File: config.mk
export PLATFORM = ihp-sg13g2
export DESIGN_NAME = regfile_scb
export DESIGN_NICKNAME = d
export VERILOG_FILES = /design/src/rtl/regfile_pkg.sv /design/src/rtl/regfile_scoreboard.sv /design/src/rtl/regfile_scb.sv
export SDC_FILE = /design/constraint.sdc
export NUM_CORES = 2
export LEC_CHECK = 0
export BUFFER_PORTS_ARGS = -buffer_cell sg13g2_buf_2
export CAP_MARGIN = 20
export CORE_MARGIN = 20
export CORE_UTILIZATION = 40
export DETAILED_ROUTE_END_ITERATION = 7
export PLACE_DENSITY = 0.62
export SYNTH_ARGS = -nofsm -noshare
export SYNTH_HDL_FRONTEND = slang
export SYNTH_SLANG_ARGS = --single-unit
File: constraint.sdc
create_clock -name clk -period 1.65 [get_ports clk]
set_input_delay 0.165 -clock clk [delete_from_list [all_inputs] [get_ports clk]]
set_output_delay 0.165 -clock clk [all_outputs]
set_load 0.01 [all_outputs]
File: src/rtl/regfile_pkg.sv
// Shared defaults and packed-port slicing helper for the register file,
// decode and writeback.
package regfile_pkg;

  localparam int DEF_DATA_W = 32;
  localparam int DEF_ADDR_W = 5;
  localparam int DEF_NUM_RD = 2;

  // Low bit index of port `port` inside a packed bus of `width`-bit fields.
  function automatic int unsigned port_lo(input int unsigned port, input int unsigned width);
    return port * width;
  endfunction

endpackage

File: src/rtl/regfile_scoreboard.sv
// Pending-write scoreboard: one busy bit per register plus an incrementally
// maintained population count.
module regfile_scoreboard #(
  parameter int ADDR_W   = 5,
  parameter int ZERO_REG = 1
) (
  input  logic                     clk,
  input  logic                     reset_n,
  input  logic                     wr_en,
  input  logic [ADDR_W-1:0]        wr_addr,
  input  logic                     claim_en,
  input  logic [ADDR_W-1:0]        claim_addr,
  output logic [(1<<ADDR_W)-1:0]   busy_o,
  output logic [ADDR_W:0]          cnt_o
);

  localparam int DEPTH = 1 << ADDR_W;
  localparam bit ZR    = (ZERO_REG != 0);

  logic [DEPTH-1:0] busy_q, busy_d;
  logic [ADDR_W:0]  cnt_q, cnt_d;
  logic             claim_ok, wr_ok, inc, dec;

  assign claim_ok = claim_en && !(ZR && (claim_addr == '0));
  assign wr_ok    = wr_en    && !(ZR && (wr_addr == '0));

  // A same-cycle claim overrides the retiring write: the new producer owns the reg.
  always_comb begin
    busy_d = busy_q;
    if (wr_ok)    busy_d[wr_addr]    = 1'b0;
    if (claim_ok) busy_d[claim_addr] = 1'b1;
  end

  assign inc = claim_ok && !busy_q[claim_addr];
  assign dec = wr_ok && busy_q[wr_addr] && !(claim_ok && (claim_addr == wr_addr));

  always_comb begin
    cnt_d = cnt_q + (ADDR_W+1)'(inc) - (ADDR_W+1)'(dec);
  end

  always_ff @(posedge clk or negedge reset_n) begin
    if (!reset_n) begin
      busy_q <= '0;
      cnt_q  <= '0;
    end else begin
      busy_q <= busy_d;
      cnt_q  <= cnt_d;
    end
  end

  assign busy_o = busy_q;
  assign cnt_o  = cnt_q;

endmodule

File: src/rtl/regfile_scb.sv
// Multi-read-port register file with write-through bypass, optional zero
// register and an integrated pending-write scoreboard.
module regfile_scb
  import regfile_pkg::*;
#(
  parameter int DATA_W   = DEF_DATA_W,
  parameter int ADDR_W   = DEF_ADDR_W,
  parameter int NUM_RD   = DEF_NUM_RD,
  parameter int ZERO_REG = 1,
  parameter int BYPASS   = 1
) (
  input  logic                     clk,
  input  logic                     reset_n,
  input  logic                     wr_en,
  input  logic [ADDR_W-1:0]        wr_addr,
  input  logic [DATA_W-1:0]        wr_data,
  input  logic                     claim_en,
  input  logic [ADDR_W-1:0]        claim_addr,
  input  logic [NUM_RD*ADDR_W-1:0] rd_addr,
  output logic [NUM_RD*DATA_W-1:0] rd_data,
  output logic [NUM_RD-1:0]        rd_busy,
  output logic [ADDR_W:0]          busy_cnt
);

  localparam int DEPTH = 1 << ADDR_W;
  localparam bit ZR    = (ZERO_REG != 0);
  localparam bit BYP   = (BYPASS != 0);

  logic [DATA_W-1:0] mem_q [DEPTH];
  logic [DEPTH-1:0]  busy_vec;
  logic [ADDR_W:0]   cnt;

  regfile_scoreboard #(
    .ADDR_W   (ADDR_W),
    .ZERO_REG (ZERO_REG)
  ) u_scb (
    .clk        (clk),
    .reset_n    (reset_n),
    .wr_en      (wr_en),
    .wr_addr    (wr_addr),
    .claim_en   (claim_en),
    .claim_addr (claim_addr),
    .busy_o     (busy_vec),
    .cnt_o      (cnt)
  );

  for (genvar gi = 0; gi < DEPTH; gi++) begin : g_reg
    localparam bit WRITABLE = !(ZR && (gi == 0));
    always_ff @(posedge clk or negedge reset_n) begin
      if (!reset_n) begin
        mem_q[gi] <= '0;
      end else if (WRITABLE && wr_en && (wr_addr == ADDR_W'(gi))) begin
        mem_q[gi] <= wr_data;
      end
    end
  end

  for (genvar gi = 0; gi < NUM_RD; gi++) begin : g_rd
    logic [ADDR_W-1:0] ra;
    logic              is_zero, hit;
    logic [DATA_W-1:0] data;
    logic              busy;

    assign ra      = rd_addr[port_lo(gi, ADDR_W) +: ADDR_W];
    assign is_zero = ZR && (ra == '0);
    assign hit     = BYP && wr_en && (wr_addr == ra) && !is_zero;

    // Outputs are forced to 0 while reset is held so in-flight traffic cannot leak through.
    always_comb begin
      data = mem_q[ra];
      busy = busy_vec[ra];
      if (hit) begin
        data = wr_data;
        busy = 1'b0;
      end
      if (is_zero || !reset_n) begin
        data = '0;
        busy = 1'b0;
      end
    end

    assign rd_data[port_lo(gi, DATA_W) +: DATA_W] = data;
    assign rd_busy[gi] = busy;
  end

  assign busy_cnt = reset_n ? cnt : '0;

endmodule

==> out/metrics.yaml <==
status:
  outcome: "finished with violations"
  violations: "max-fanout violations, negative setup slack"
drt:
  first_pass_iters: 5
  drc: 0
  routed_wl_um: 260000
  ant_nets: 0
  via_per_inst: 7.67
  drt_iter0_drc: 2289
  vias: 39300
  avgRoutedWirePerCell_um: 50.7
timing:
  final-max-slew-violation-count: 0
  finalSetupViolations: 37
  setup_slack_ps: -258
  hold_violations: 0
  tightest_slew_ps: 393
  rsz0062_at_grt: "yes"
  holdWs_ps: 96.7
  layout_min_cycle_time_ps: 1910
  skew_ps: 6.19
  relSlewSlack_pct: 84.3
  fmax_mhz: 524
  fin_crit_sh_pct: 116
  drv_fanout: 1
floorplan:
  initial_core_util_pct: 40.3
  core_region_area_mm2: 0.262
  die_x_um: 554
  rows: 135
  taps: 0
  fp.dieArea_mm2: 0.307
  io_pins: 128
  die_y_um: 554
global_routing:
  grt_max_degree: 17
  overflow: 0
  grt_pass1_wl_um: 369000
  antenna_found_initial: 4
  grt_usage_pct: 10.7
  grt_pass1_vias: 41700
cells_and_area:
  seq_area_mm2: 0.0510
  final_cells: 5129
  drive_above_1_share_pct: 30.3
  multi_input_area_mm2: 0.0497
  n_fill_cell: 13600
  fin_nets: 5185
  diodes: 0
  area_delta_synth_final_pct: 21.6
worst_setup_path:
  crit_path_max_fanout: 3
  endpoint: "rd_data[46]"
  cp.depth: 8
  cpMostUsedCell: "o21ai_1"
  crit_buf_inv: 1
  cp_top_family: "compound AO/OA/AOI/OAI gates"
  cp_data_arrival_time_ps: 1740
  r2r-end: "u_scb.cnt_o[4]$_DFF_PN0_"
  crit_type: "register to output port"
  critical_path.max_stage_delay_ps: 220
  critical-path-slowest-cell: "o21ai_1"
  cp_cell_sequence: "mux4_1, nand2_2, o21ai_1, a22oi_1, nand4_1, o21ai_1, nor2_2, buf_2"
  worst_r2r_path_depth: 10
  r2r_start: "u_scb.busy_o[24]$_DFF_PN0_"
  rrSetupSlack_ps: 90
  start_kind: "register"
  required_ps: 1480
  endpoint_kind: "output port"
  crit_start: "mem_q[782]$_DFFE_PN0P_"
synth:
  synth-xor-area-share_pct: 0.275
  synth_flop_cell: "dfrbpq_1"
  yosys_register_bits: 1029
  synthCells: 4107
  synth_comb_area_leader: "multiplexers"
  ys_seq_area_share_pct: 47.7
  avgSynthCellArea_um2: 25.7
  synth_cell_type_count: 33
  syn_nets: 4163
  ys_warn_count: 1
  yosys.area_share.simple_pct: 3.73
  muxShareOfSynthArea_pct: 38.5
  syn-cell-area_mm2: 0.106
  synth_compound_area_share_pct: 3.44
pwr:
  total_power_uw: 78800
  peakVddDrop_v: 0.0130
  p_leak_uw: 9.61
  power_density_mw_per_mm2: 613
place:
  place_inst: 4817
  dp_hpwl_um: 194000
  portBuffers: 127
  gp_congestion: 0.487
clocking:
  cts_tree: "done"
  clk_pin_slew_worst_paths_ps: 30
  root_buffer: "buf_16"
  clock_path_buffers: 4
  htreeDepth: 5
  clock_latency_ps: 420
  cts.sinks: 1029
  cts_made_buffers: 178
flow_run:
  drv_cap: 0
min_path:
  min_from: "wr_data[11]"
  hold_class: "input pin to register"
layout by cell type (no fill, tap or decap), types with 3 or more instances in the layout:
cell type      instances
mux2_1              1146
dfrbpq_1             711
buf_1                552
mux4_1               519
buf_2                337
buf_8                328
dfrbpq_2             318
buf_16               247
o21ai_1              145
buf_4                104
nand2_1               79
a21oi_2               75
nor2b_1               71
nor3_2                71
nor2_1                68
a221oi_1              63
a22oi_1               40
nor2_2                40
nand3_1               35
dlygate4sd3_1         21
nor2b_2               17
nand2b_1              17
a21oi_1               16
xnor2_1               14
nor3_1                13
and2_1                12
a21o_1                12
nand2_2                9
inv_1                  7
nand4_1                7
xor2_1                 6
mux2_2                 6
nor4_2                 4
or3_1                  4
or4_1                  4
nand3b_1               3
nor4_1                 3
or2_1                  3
state kept, by name, indices dropped and copies added, names as in the netlist:
| register | flops |
|---|---|
| u_scb.busy_o | 31 |
| mem_q | 992 |
| u_scb.cnt_o | 6 |
worst min-delay path by stage:
stage                     cells past startpoint                       end  slack (ps)
after floorplan                               0      mem_q[0]$_DFFE_PN0P_         260
after global placement                        1  u_scb.cnt_o[5]$_DFF_PN0_         270
after detailed placement                      1  u_scb.cnt_o[5]$_DFF_PN0_         270
after CTS                                     2    mem_q[922]$_DFFE_PN0P_           7
after global routing                          2    mem_q[875]$_DFFE_PN0P_          20
final                                         2    mem_q[875]$_DFFE_PN0P_         100
where the power goes:
part	switching (uW)	internal, uW
Sequential	2530	40500
Clock	7990	15800
Combinational	4500	7430
Yosys cell counts, types with 3 or more instances:
| master | number | area [um2] |
|---|---|---|
| nor2b_1 | 86 | 780 |
| xor2_1 | 6 | 87.1 |
| nand2_1 | 88 | 639 |
| buf_4 | 173 | 2510 |
| o21ai_1 | 145 | 1320 |
| xnor2_1 | 14 | 203 |
| inv_1 | 7 | 38.1 |
| a221oi_1 | 63 | 914 |
| or4_1 | 4 | 58.1 |
| mux2_1 | 1148 | 20800 |
| mux2_2 | 4 | 79.8 |
| dfrbpq_1 | 1029 | 50400 |
| buf_1 | 193 | 1400 |
| and2_1 | 12 | 109 |
| or2_1 | 3 | 27.2 |
| buf_8 | 61 | 1440 |
| mux4_1 | 519 | 19800 |
| nor2_1 | 108 | 784 |
| buf_2 | 137 | 1240 |
| buf_16 | 3 | 136 |
| nor3_1 | 84 | 762 |
| nor4_1 | 5 | 54.4 |
| or3_1 | 4 | 50.8 |
| a22oi_1 | 40 | 434 |
| nand2b_1 | 17 | 154 |
| a21o_1 | 12 | 152 |
| nand3_1 | 35 | 318 |
| nand4_1 | 7 | 76.2 |
| a21oi_1 | 91 | 826 |
| nand3b_1 | 3 | 38.1 |
timing repair:
| action | in CTS | in global routing |
|---|---|---|
| hold endpoints to repair | 55 | 1 |
| pin swaps | 130 | 126 |
| setup endpoints to repair | 66 | 66 |
| gates resized for setup | 459 | 257 |
| setup buffers | 91 | 45 |
| hold buffers | 20 | 1 |
routing by layer:
metal	part of all wire, %	up-vias	global-route usage (%)	wire [um]
Metal2	51	19400	24.8	131000
Metal4	2.8	20	0.314	7200
Metal5	0.071	-	0.0121	184
Metal3	47	922	18.1	121000
Metal1	-	19000	-	-
per-stage QoR:
stage               worst slack [ps]  area (um2)  setup TNS (ps)  util [%]
detailed placement              -645      116000          -17570      44.3
global placement                -418      116000           -8360      44.3
global route                    -399      129000          -11440      49.1
finish                          -258      129000           -2700      49.1
floorplan                        244      106000               0         -
CTS                             -341      127000           -6360      48.6
layout make-up:
cell class                 instances  area share [%]
inverter                           7          0.0296
multi-input combinational       2504            38.7
clock buffer                     180            6.33
timing repair buffer            1409            15.3
sequential                      1029            39.6
kinds of logic (layout without fill, tap and decap cells):
family	after synthesis	after routing
AND/OR/NAND/NOR	462	462
flip-flops	1029	1029
multiplexers	1671	1671
AO/OA/AOI/OAI	351	351
buffers and inverters	574	1596
XOR/XNOR	20	20
Note: power is estimated with default switching activity, not from simulation.
